--- src/rtl/mmio_bus_ctrl.sv ---
// Memory-mapped I/O bus controller: decodes a slot from the processor address, stalls the CPU
// until the selected slot acknowledges or a timeout expires, and logs failed accesses.
module mmio_bus_ctrl #(
  parameter int ADDR_W  = 16,
  parameter int DATA_W  = 16,
  parameter int NSLOT   = 8,
  parameter int SEL_HI  = 15,
  parameter int SEL_LO  = 12,
  parameter int TIMEOUT = 15
) (
  input  logic                    clk,
  input  logic                    rst,
  input  logic                    cpu_read,
  input  logic                    cpu_write,
  input  logic [ADDR_W-1:0]       cpu_addr,
  input  logic [DATA_W-1:0]       cpu_wdata,
  output logic [DATA_W-1:0]       cpu_rdata,
  output logic                    cpu_stall,
  output logic                    cpu_err,
  output logic [NSLOT-1:0]        cs,
  output logic                    bus_read,
  output logic                    bus_write,
  output logic [ADDR_W-1:0]       bus_addr,
  output logic [DATA_W-1:0]       bus_wdata,
  input  logic [NSLOT*DATA_W-1:0] slot_rdata,
  input  logic [NSLOT-1:0]        slot_ack,
  output logic [ADDR_W-1:0]       err_addr,
  output logic [7:0]              err_cnt
);

  localparam int SLOT_W = (NSLOT > 1) ? $clog2(NSLOT) : 1;
  localparam int CNT_W  = $clog2(TIMEOUT + 1);

  typedef enum logic [1:0] {IDLE, ACCESS, DONE} state_e;

  state_e              state_q, state_d;
  logic [SLOT_W-1:0]   sel_q;
  logic                wr_q;
  logic                err_q;
  logic [CNT_W-1:0]    cnt_q;
  logic [ADDR_W-1:0]   req_addr_q;
  logic [ADDR_W-1:0]   bus_addr_q;
  logic [DATA_W-1:0]   bus_wdata_q;
  logic [DATA_W-1:0]   rdata_q;
  logic [ADDR_W-1:0]   err_addr_q;
  logic [7:0]          err_cnt_q;

  logic                req;
  logic                unmapped;
  logic                ack_sel;
  logic                timeout_hit;
  logic [DATA_W-1:0]   slot_data [NSLOT];

  assign req         = cpu_read | cpu_write;
  assign unmapped    = 32'(cpu_addr[SEL_HI:SEL_LO]) >= NSLOT;
  assign ack_sel     = slot_ack[sel_q];
  assign timeout_hit = (cnt_q == CNT_W'(TIMEOUT));

  genvar gi;
  generate
    for (gi = 0; gi < NSLOT; gi++) begin : g_slot
      assign slot_data[gi] = slot_rdata[gi*DATA_W +: DATA_W];
      assign cs[gi]        = (state_q == ACCESS) && (sel_q == SLOT_W'(gi));
    end
  endgenerate

  always_ff @(posedge clk or negedge rst) begin
    if (!rst) state_q <= IDLE;
    else      state_q <= state_d;
  end

  always_comb begin
    state_d = state_q;
    case (state_q)
      IDLE:    if (req) state_d = unmapped ? DONE : ACCESS;
      ACCESS:  if (ack_sel || timeout_hit) state_d = DONE;
      DONE:    state_d = IDLE;
      default: state_d = IDLE;
    endcase
  end

  // The IDLE stall term is gated by reset so every output reads 0 while reset is held.
  always_comb begin
    cpu_stall = 1'b0;
    bus_read  = 1'b0;
    bus_write = 1'b0;
    cpu_err   = 1'b0;
    case (state_q)
      IDLE:    cpu_stall = req & rst;
      ACCESS: begin
        cpu_stall = 1'b1;
        bus_read  = ~wr_q;
        bus_write = wr_q;
      end
      DONE:    cpu_err = err_q;
      default: cpu_stall = 1'b0;
    endcase
  end

  always_ff @(posedge clk or negedge rst) begin
    if (!rst) begin
      sel_q       <= '0;
      wr_q        <= 1'b0;
      err_q       <= 1'b0;
      cnt_q       <= '0;
      req_addr_q  <= '0;
      bus_addr_q  <= '0;
      bus_wdata_q <= '0;
      rdata_q     <= '0;
      err_addr_q  <= '0;
      err_cnt_q   <= '0;
    end else begin
      case (state_q)
        IDLE: if (req) begin
          req_addr_q <= cpu_addr;
          err_q      <= unmapped;
          if (unmapped) begin
            rdata_q <= '1;
          end else begin
            bus_addr_q  <= cpu_addr;
            bus_wdata_q <= cpu_wdata;
            wr_q        <= cpu_write;
            sel_q       <= cpu_addr[SEL_LO +: SLOT_W];
            cnt_q       <= CNT_W'(1);
          end
        end
        ACCESS: begin
          if (ack_sel) begin
            rdata_q <= wr_q ? '0 : slot_data[sel_q];
            err_q   <= 1'b0;
          end else if (timeout_hit) begin
            rdata_q <= '1;
            err_q   <= 1'b1;
          end else begin
            cnt_q <= cnt_q + CNT_W'(1);
          end
        end
        DONE: if (err_q) begin
          err_addr_q <= req_addr_q;
          if (err_cnt_q != 8'hFF) err_cnt_q <= err_cnt_q + 8'd1;
        end
        default: ;
      endcase
    end
  end

  assign cpu_rdata = rdata_q;
  assign bus_addr  = bus_addr_q;
  assign bus_wdata = bus_wdata_q;
  assign err_addr  = err_addr_q;
  assign err_cnt   = err_cnt_q;

endmodule

--- config.mk ---
export PLATFORM = asap7
export DESIGN_NAME = mmio_bus_ctrl
export DESIGN_NICKNAME = d
export VERILOG_FILES = /design/src/rtl/mmio_bus_ctrl.sv
export SDC_FILE = /design/constraint.sdc
export NUM_CORES = 1
export LEC_CHECK = 0
export BUFFER_PORTS_ARGS = -buffer_cell BUFx2_ASAP7_75t_R
export CAP_MARGIN = 20
export CORE_MARGIN = 2.5
export CORE_UTILIZATION = 54
export CORNER = TC
export DETAILED_ROUTE_END_ITERATION = 8
export GPL_TIMING_DRIVEN = 1
export PLACE_DENSITY_LB_ADDON = 0.25
export SKIP_LAST_GASP = 1
export SYNTH_ARGS = -nofsm -noshare
export SYNTH_HDL_FRONTEND = slang
export SYNTH_SLANG_ARGS = --single-unit
--- constraint.sdc ---
# times in ps, capacitances in fF
create_clock -name clk -period 600 [get_ports clk]
set_input_delay 150 -clock clk [delete_from_list [all_inputs] [get_ports clk]]
set_output_delay 150 -clock clk [all_outputs]
set_load 1 [all_outputs]
==> results of run 1 <==
[per-layer routing]
layer / wire, um / up-vias / track usage [%]
M7: 0 / - / 0
M6: 0 / 0 / 0
M5: 219 / 0 / 5.44
M4: 506 / 154 / 8.46
M3: 988 / 640 / 16.5
M2: 703 / 3552 / 17.3
M1: - / 2558 / -
[cell type report]
cell class	count	share of cell area [%]
multi-input combinational	374	35.4
sequential	96	34.7
timing repair buffer	263	18.4
tie	96	4.00
inverter	81	3.39
tap	88	2.44
clock buffer	13	1.38
clock inverter	3	0.278
[final timing paths]
check                                      end  cells after the start     start
worst max-delay path                     cs[3]                      3  sel_q[0]
worst min-delay path                  cnt_q[3]                      1  cnt_q[3]
worst max register to register        cnt_q[1]                      6  sel_q[1]
worst min register to register        cnt_q[3]                      1  cnt_q[3]
max in group asynchronous       req_addr_q[11]                      2       rst
min in group asynchronous          err_addr[2]                      1       rst
[state kept, by name (all words and copies together) (netlist names)]
| signal | count |
|---|---|
| sel_q | 2 |
| bus_addr | 14 |
| err_cnt | 8 |
| cpu_rdata | 16 |
| state_q | 2 |
| cnt_q | 4 |
| err_q | 1 |
| bus_wdata | 16 |
| err_addr | 16 |
| req_addr_q | 16 |
| wr_q | 1 |
[layout by cell type (no fill, tap or decap), types with 3 or more instances in the layout]
master       Yosys  layout
OR2x2            6       6
OA211x2         15      15
AO21x1         112     112
OR4x1            7       7
BUFx4            0       9
XNOR2x2          4       4
OA21x2          20      20
NOR2x1          54      54
OR3x1            4       4
OA22x2          22      22
BUFx2           37     256
DFFASRHQNx1     96      96
BUFx3            0       8
NAND2x1         22      22
OAI21x1          3       3
AO22x1          12      12
AOI21x1          4       4
AND2x2          46      46
AND3x1          20      20
TIEHIx1          1      96
INVx1           80      80
AO221x1         14      14
[logic make-up (layout without fill, tap and decap cells)]
| logic type | after synthesis | in the layout | synth area share [%] |
|---|---|---|---|
| other | 1 | 96 | 0.0543 |
| DFF | 96 | 96 | 45.2 |
| AOI/OAI and AO/OA | 209 | 209 | 27.6 |
| and+or+nand+nor | 161 | 161 | 17.7 |
| buffers and inverters | 122 | 360 | 8.64 |
| xor gates and xnor gates | 4 | 4 | 0.797 |
[report_power, final]
part / switching, mW / total, mW / internal [mW] / leakage [nW]
Sequential: 0.0717 / 0.377 / 0.306 / 17.0
Combinational: 0.291 / 0.612 / 0.321 / 51.8
Clock: 0.0629 / 0.109 / 0.0458 / 2.11
Total: 0.426 / 1.10 / 0.673 / 71.0
[worst reg2reg max path, delay by kind of cell (launching register included)]
kind	cells	stage delay (ps)
compound gates	3	141
buf+inv	2	81
flops	1	119
simple gates	1	69
[cells in the mapped netlist, types with 2 or more instances]
master	count	share of area [%]
NAND2x1	22	2.4
BUFx6f	3	0.54
OR3x1	4	0.43
OAI22x1	2	0.36
AO32x1	2	0.29
AO221x1	14	2.5
BUFx2	37	3.3
AO21x1	112	12
XNOR2x2	4	0.80
OA21x2	20	2.5
AND2x2	46	5.0
AOI21x1	4	0.58
OR4x1	7	0.89
OAI21x1	3	0.43
INVx1	80	4.3
OA211x2	15	2.2
AND3x1	20	2.2
NOR2x1	54	5.9
OR2x2	6	0.65
AO22x1	12	2.0
OA22x2	22	4.0
DFFASRHQNx1	96	45
[through the flow]
| step | utilization, % | instances |
|---|---|---|
| after floorplan | - | 688 |
| after global placement | 71.5 | 998 |
| after detailed placement | 71.5 | 998 |
| after CTS | 72.7 | 1014 |
| after global routing | 72.7 | 1014 |
| final | 72.7 | 1014 |
==> impl_metrics.py, run 1 <==
metrics = {
    "finish": {
        "nFillCells": 808,
        "fin_nets": 1093,
        "area_delta_synth_final_pct": 30.3,
        "drive_above_1_share_pct": 42.7,
        "stdcell_area_um2": 105,
        "seq_area_um2": 36.4,
        "diodes": 0,
        "multi_input_area_um2": 37.1,
    },
    "die": {
        "die_height_um": 17.2,
        "fp.dieW_um": 17.2,
        "io-pin-count": 256,
        "row_count": 44,
        "start_util_pct": 55.8,
        "dieArea_um2": 296,
        "coreArea_um2": 144,
    },
    "clock_tree": {
        "clock_path_buffers": 2,
        "clk_pin_slew_worst_paths_ps": 27,
        "cts_max_level": 3,
        "numCtsBuffers": 9,
        "cts_root_buf": "BUFx4",
        "hold_buffers": 0,
        "clk_latency_ps": 65,
        "clock-sinks": 96,
        "post-cts-setup-buffers": 0,
        "cts_tree": "done",
        "cts-resized-gates": 0,
    },
    "synthesis": {
        "synth_cell_types": 30,
        "ys_ff_latch": 96,
        "synthCells": 593,
        "synth_area_um2": 80.5,
        "seq_area_frac_synth_pct": 45.2,
        "yosys_most_used_dff": "DFFASRHQNx1",
        "yosysWarnings": 1,
        "ys_async_sr_fraction_pct": 100,
        "synth_area_per_cell_um2": 0.136,
    },
    "global_routing": {
        "overflow": 0,
        "grtUsageTotal_pct": 9.53,
        "grt_pass1_vias": 6429,
        "grt_pass1_wl_mm": 3.59,
        "grt_max_degree": 61,
    },
    "detailed_routing": {
        "drc_errors": 0,
        "dr.pass1.iters": 5,
        "num_vias": 6904,
        "vias_per_cell": 6.81,
        "ant_nets": 0,
        "wl_mm": 2.42,
        "wl_per_cell_um": 2.38,
        "drtIter0Drc": 229,
    },
    "setup_path": {
        "start_kind": "register",
        "worstPathCellList": "NOR2x1 > AND3x1 > BUFx2",
        "cp.arrival_ps": 349,
        "cp_top_family": "simple AND/OR/NAND/NOR gates",
        "crit_type": "reg2out",
        "max_stage_delay_ps": 127,
        "end_kind": "output pin",
        "crit_required_ps": 450,
        "cp_slowest_cell": "DFFASRHQNx1",
        "worst-path-buf-inv": 1,
        "critPathMaxFanout": 24,
        "ff2ff_setup_slack_ps": 172,
    },
    "pwr": {
        "power_density_mw_per_mm2": 10500,
        "ir_drop_mv": 2.54,
        "power_leakage_nw": 71.0,
        "power_mw": 1.10,
    },
    "outcome": {
        "status": "complete, no violations",
    },
    "timing": {
        "min_period_ps": 499,
        "relSlewSlack_pct": 42.8,
        "finalCritPeriodShare_pct": 83.2,
        "hold_viol_final": 0,
        "final-setup-viol-count": 0,
        "tightest_slew_ps": 183,
        "setup_tns_ps": 0,
        "fmax_mhz": 2000,
        "worst_hold_slack_ps": 57.4,
        "grt_setup_unrepaired": "no",
        "skew_ps": 4.80,
        "fin_ws_ps": 101,
        "drv_slew": 0,
    },
    "placement": {
        "placed_area_um2": 103,
        "numPortBuffers": 255,
        "dp_hpwl_mm": 2.01,
        "dp_slack_ps": 164,
        "gp_congestion": 0.592,
    },
    "min_path": {
        "hp-class": "reg2reg",
    },
    "job": {
        "max_cap_violations": 0,
    },
}
(Power assumes the default switching activity.)
==> run 2: changes to the inputs <==
CORE_UTILIZATION = 46   (was 54)
clock period = 450 ps   (was 600 ps; I/O delays follow)
==> run 2 against run 1 <==
  * Clock skew fell by 0.33 ps
  * Cell area rose by 0.53%
  * Sequential power rose by 30%
==> impl_metrics.py, run 2 (synthesis gave the netlist of run 1 again) <==
metrics = {
    "outcome": {
        "status": "complete, no violations",
    },
    "clock_tree": {
        "numCtsBuffers": 9,
        "clock-sinks": 96,
        "clock_path_buffers": 2,
        "cts_tree": "done",
        "cts_max_level": 3,
        "clk_latency_ps": 67,
        "cts_root_buf": "BUFx4",
        "clk_pin_slew_worst_paths_ps": 29,
    },
    "timing": {
        "grt_setup_unrepaired": "no",
        "skew_ps": 4.47,
        "tightest_slew_ps": 242,
        "finalCritPeriodShare_pct": 93.5,
        "hold_viol_final": 0,
        "min_period_ps": 421,
        "final-setup-viol-count": 0,
        "setup_tns_ps": 0,
        "fmax_mhz": 2380,
        "relSlewSlack_pct": 24.3,
        "drv_slew": 0,
    },
    "pwr": {
        "pwr-share-comb_pct": 56.5,
        "p_sw_uw": 572,
        "ir_drop_mv": 3.19,
        "clkPwrFrac_pct": 10.0,
        "p_seq_share_pct": 33.4,
        "power_density_mw_per_mm2": 13900,
        "p_int_uw": 896,
        "power_leakage_nw": 71.4,
        "netSwitchingFraction_pct": 39.0,
        "power_mw": 1.47,
    },
    "finish": {
        "finalNonFillerCells": 1024,
        "nFillCells": 1038,
        "final_cell_mix": "BUFx2 (254), AO21x1 (112), DFFASRHQNx1 (96), TIEHIx1 (96), INVx1 (80)",
        "diodes": 0,
        "area_delta_synth_final_pct": 31.0,
        "fin_nets": 1095,
        "drive_above_1_share_pct": 42.9,
        "final_util_pct": 61.8,
        "stdcell_area_um2": 106,
        "final_common_cell": "BUFx2",
    },
    "setup_path": {
        "end_kind": "output pin",
        "ff2ff_setup_slack_ps": 88,
        "crit_required_ps": 338,
        "crit_type": "reg2out",
        "cp.arrival_ps": 308,
        "start_kind": "register",
        "critPathMaxFanout": 48,
    },
    "detailed_routing": {
        "wl_mm": 2.43,
        "drc_errors": 0,
        "vias_per_cell": 6.53,
        "drtIter0Drc": 261,
        "dr.pass1.iters": 4,
        "num_vias": 6684,
        "dr_wl_m4_um": 465,
        "wl_per_cell_um": 2.37,
        "top_layer_used": "M5",
        "wl_m2_um": 762,
        "ant_nets": 0,
        "m3_length_um": 958,
    },
    "placement": {
        "numPortBuffers": 255,
        "dp_hpwl_mm": 2.00,
        "gp_congestion": 0.586,
        "dp.cells": 1008,
        "placed_area_um2": 104,
    },
    "die": {
        "die_height_um": 18.2,
        "dieArea_um2": 332,
        "row_count": 48,
        "start_util_pct": 47.2,
        "fp.dieW_um": 18.2,
        "io-pin-count": 256,
        "coreArea_um2": 171,
    },
    "job": {
        "max_cap_violations": 0,
    },
    "global_routing": {
        "grtUsageTotal_pct": 8.67,
        "grt_pass1_wl_mm": 3.56,
        "grt_pass1_vias": 6226,
        "overflow": 0,
        "grt_max_degree": 97,
    },
    "min_path": {
        "hp-class": "reg2reg",
    },
}
[run 2: cell count changes in the layout (fill, tap and decap cells not counted), sizes merged]
cell / before / now
INV: 84 / 86
[run 2: what timing repair did]
action / 4_1_cts / 5_1_grt
hold buffers: 0 / 0
endpoints found under the hold margin: 0 / 0
setup buffers: 0 / 0
gates resized for setup: 0 / 1
endpoints found under the setup margin: 0 / 2
[run 2: power groups by stage]
stage / Sequential, mW / Combinational (mW) / Clock (mW)
2_1_floorplan: 0.481 / 0.679 / 0
3_3_place_gp: 0.498 / 0.828 / 0
3_5_place_dp: 0.499 / 0.834 / 0
4_1_cts: 0.492 / 0.836 / 0.150
5_1_grt: 0.499 / 0.878 / 0.158
6_report: 0.491 / 0.830 / 0.147
[run 2: layout make-up]
class / count / area [um^2] / share of cell area (%)
multi-input cells: 374 / 37.2 / 35.3
flip-flops and latches: 96 / 36.4 / 34.5
repair buffers: 265 / 19.6 / 18.6
tie cells: 96 / 4.20 / 3.98
inverters: 81 / 3.56 / 3.37
well taps: 96 / 2.80 / 2.65
clock buffers: 11 / 1.30 / 1.23
clock inverters: 5 / 0.467 / 0.442
[run 2: critical path, stage by stage, from the launching register on]
cell,delay (ps)
DFFASRHQNx1,63
BUFx3,57
AND2x2,58
AND3x1,31
BUFx2,20
[run 2: metrics by stage]
step	worst slack [ps]	hold slack, ps
global route	13.9	55.7
global placement	90.8	56.9
finish	29.4	56.4
detailed placement	88.5	58.0
floorplan	118	54.2
CTS	11.5	56.7
[run 2: final timing paths]
kind	start	endpoint	depth (start not counted)
worst max-delay path	sel_q[1]	cs[1]	4
worst min-delay path	cnt_q[3]	cnt_q[3]	1
worst max register to register	sel_q[1]	cpu_rdata[8]	6
worst min register to register	cnt_q[3]	cnt_q[3]	1
max in group asynchronous	rst	err_cnt[4]	2
min in group asynchronous	rst	req_addr_q[3]	2
[run 2: layer usage]
| layer | vias up | track usage, % |
|---|---|---|
| M1 | 2562 | - |
| M2 | 3453 | 16.4 |
| M3 | 512 | 14.5 |
| M4 | 157 | 7.48 |
| M5 | 0 | 5.15 |
| M6 | 0 | 0 |
| M7 | - | 0 |
==> run 3: changes to the inputs <==
CORE_MARGIN = 2   (was 2.5)
CTS_BUF_LIST = BUFx8_ASAP7_75t_R BUFx16f_ASAP7_75t_R   (was default)
PLACE_DENSITY = 0.79   (was default)
PLACE_DENSITY_LB_ADDON = default   (was 0.25)
==> run 3 against run 2 <==
  * Die area shrank 11%
  * Cell area grew 0.98%
  * Cell count is essentially flat
  * Clock power grew 17%
  * Power grew 1.5%
  * Setup slack lost 0.53 ps
  * Register-to-register slack gained 12 ps
  * Critical path type unchanged
==> impl_metrics.py, run 3 (synthesis gave the netlist of run 1 again) <==
metrics = {
    "outcome": {
        "status": "complete, no violations",
    },
    "die": {
        "row_count": 48,
        "dieArea_um2": 297,
        "start_util_pct": 47.2,
        "fp.dieW_um": 17.2,
        "io-pin-count": 256,
        "die_height_um": 17.2,
        "coreArea_um2": 171,
    },
    "setup_path": {
        "critPathMaxFanout": 45,
        "start_kind": "register",
        "crit_required_ps": 338,
        "cp.arrival_ps": 309,
        "end_kind": "output pin",
        "crit_type": "reg2out",
    },
    "clock_tree": {
        "cts_max_level": 3,
        "cts_tree": "done",
        "clk_pin_slew_worst_paths_ps": 20,
        "clk_latency_ps": 55,
        "clock_path_buffers": 2,
        "clock-sinks": 96,
        "numCtsBuffers": 9,
        "hold_buffers": 0,
        "cts-resized-gates": 0,
        "cts_root_buf": "BUFx8",
        "post-cts-setup-buffers": 0,
    },
    "global_routing": {
        "grtUsageTotal_pct": 8.95,
        "grt_pass1_vias": 6255,
        "grt_pass1_wl_mm": 3.42,
        "overflow": 0,
        "grt_max_degree": 97,
    },
    "pwr": {
        "power_mw": 1.49,
        "p_seq_share_pct": 33.4,
        "clkPwrFrac_pct": 11.5,
        "netSwitchingFraction_pct": 38.4,
        "power_leakage_nw": 72.5,
        "p_int_uw": 919,
        "p_sw_uw": 572,
        "ir_drop_mv": 4.34,
        "power_density_mw_per_mm2": 14000,
        "pwr-share-comb_pct": 55.1,
    },
    "detailed_routing": {
        "wl_per_cell_um": 2.20,
        "m3_length_um": 894,
        "wl_mm": 2.26,
        "vias_per_cell": 6.52,
        "ant_nets": 0,
        "wl_m2_um": 749,
        "dr_wl_m4_um": 504,
        "drc_errors": 0,
        "num_vias": 6681,
        "drtIter0Drc": 179,
        "dr.pass1.iters": 4,
    },
    "finish": {
        "diodes": 0,
        "area_delta_synth_final_pct": 32.3,
        "drive_above_1_share_pct": 42.8,
        "finalNonFillerCells": 1025,
        "final_util_pct": 62.4,
        "final_cell_mix": "BUFx2 (254), AO21x1 (112), DFFASRHQNx1 (96), TIEHIx1 (96), INVx1 (80)",
        "final_common_cell": "BUFx2",
        "nFillCells": 928,
        "fin_nets": 1096,
    },
    "job": {
        "max_cap_violations": 0,
    },
    "timing": {
        "min_period_ps": 421,
        "final-setup-viol-count": 0,
        "setup_tns_ps": 0,
        "grt_setup_unrepaired": "no",
        "finalCritPeriodShare_pct": 93.6,
        "hold_viol_final": 0,
        "fmax_mhz": 2370,
        "drv_slew": 0,
        "skew_ps": 3.82,
        "relSlewSlack_pct": 31.0,
        "tightest_slew_ps": 221,
    },
    "min_path": {
        "hp-class": "reg2reg",
    },
    "placement": {
        "dp.cells": 1009,
        "dp_hpwl_mm": 1.85,
        "gp_congestion": 0.572,
        "numPortBuffers": 255,
    },
}
## run 3: through the flow
stage	instance area (um^2)	worst slack, ps	hold WS, ps
floorplan	84.7	118	54.2
global placement	104	105	56.4
detailed placement	104	102	56.9
CTS	107	40.6	56.3
global route	107	23.6	57.6
finish	107	28.8	55.8
## run 3: layout make-up
| type | count | area [um^2] | area share [%] |
|---|---|---|---|
| sequential | 96 | 36.4 | 34.2 |
| tie | 96 | 4.20 | 3.94 |
| timing repair buffer | 266 | 19.8 | 18.6 |
| tap | 96 | 2.80 | 2.63 |
| inverter | 81 | 3.56 | 3.34 |
| clock inverter | 7 | 1.08 | 1.01 |
| clock buffer | 9 | 1.57 | 1.48 |
| multi-input combinational | 374 | 37.1 | 34.9 |
## run 3: final timing paths
path                               from            to  slack (ps)  cells past startpoint
setup / recovery               sel_q[1]         cs[7]          29                      4
hold / removal                 cnt_q[3]      cnt_q[3]          56                      1
setup reg to reg           bus_addr[14]      cnt_q[1]         101                      5
hold reg to reg                cnt_q[3]      cnt_q[3]          56                      1
max in group asynchronous           rst  cpu_rdata[8]         298                      2
min in group asynchronous           rst  err_addr[11]          75                      2
## run 3: power by group through the flow
stage | logic [mW] | registers, mW | clock network [mW]
finish | 0.822 | 0.497 | 0.172
global route | 0.867 | 0.505 | 0.182
CTS | 0.827 | 0.498 | 0.175
detailed placement | 0.824 | 0.504 | 0
global placement | 0.818 | 0.503 | 0
floorplan | 0.679 | 0.481 | 0
## run 3: worst max-delay path, stage by stage, from the launching register on
cell	delay, ps
DFFASRHQNx1	78
BUFx6f	37
NOR2x1	67
AND3x1	35
BUFx2	20
## run 3: routing by layer
metal / global-route usage [%] / vias up / share of wire (%)
M3: 15.0 / 567 / 40
M4: 9.43 / 111 / 22
M1: - / 2564 / -
M6: 0 / 0 / 0
M7: 0 / - / 0
M2: 17.4 / 3437 / 33
M5: 2.86 / 2 / 4.8
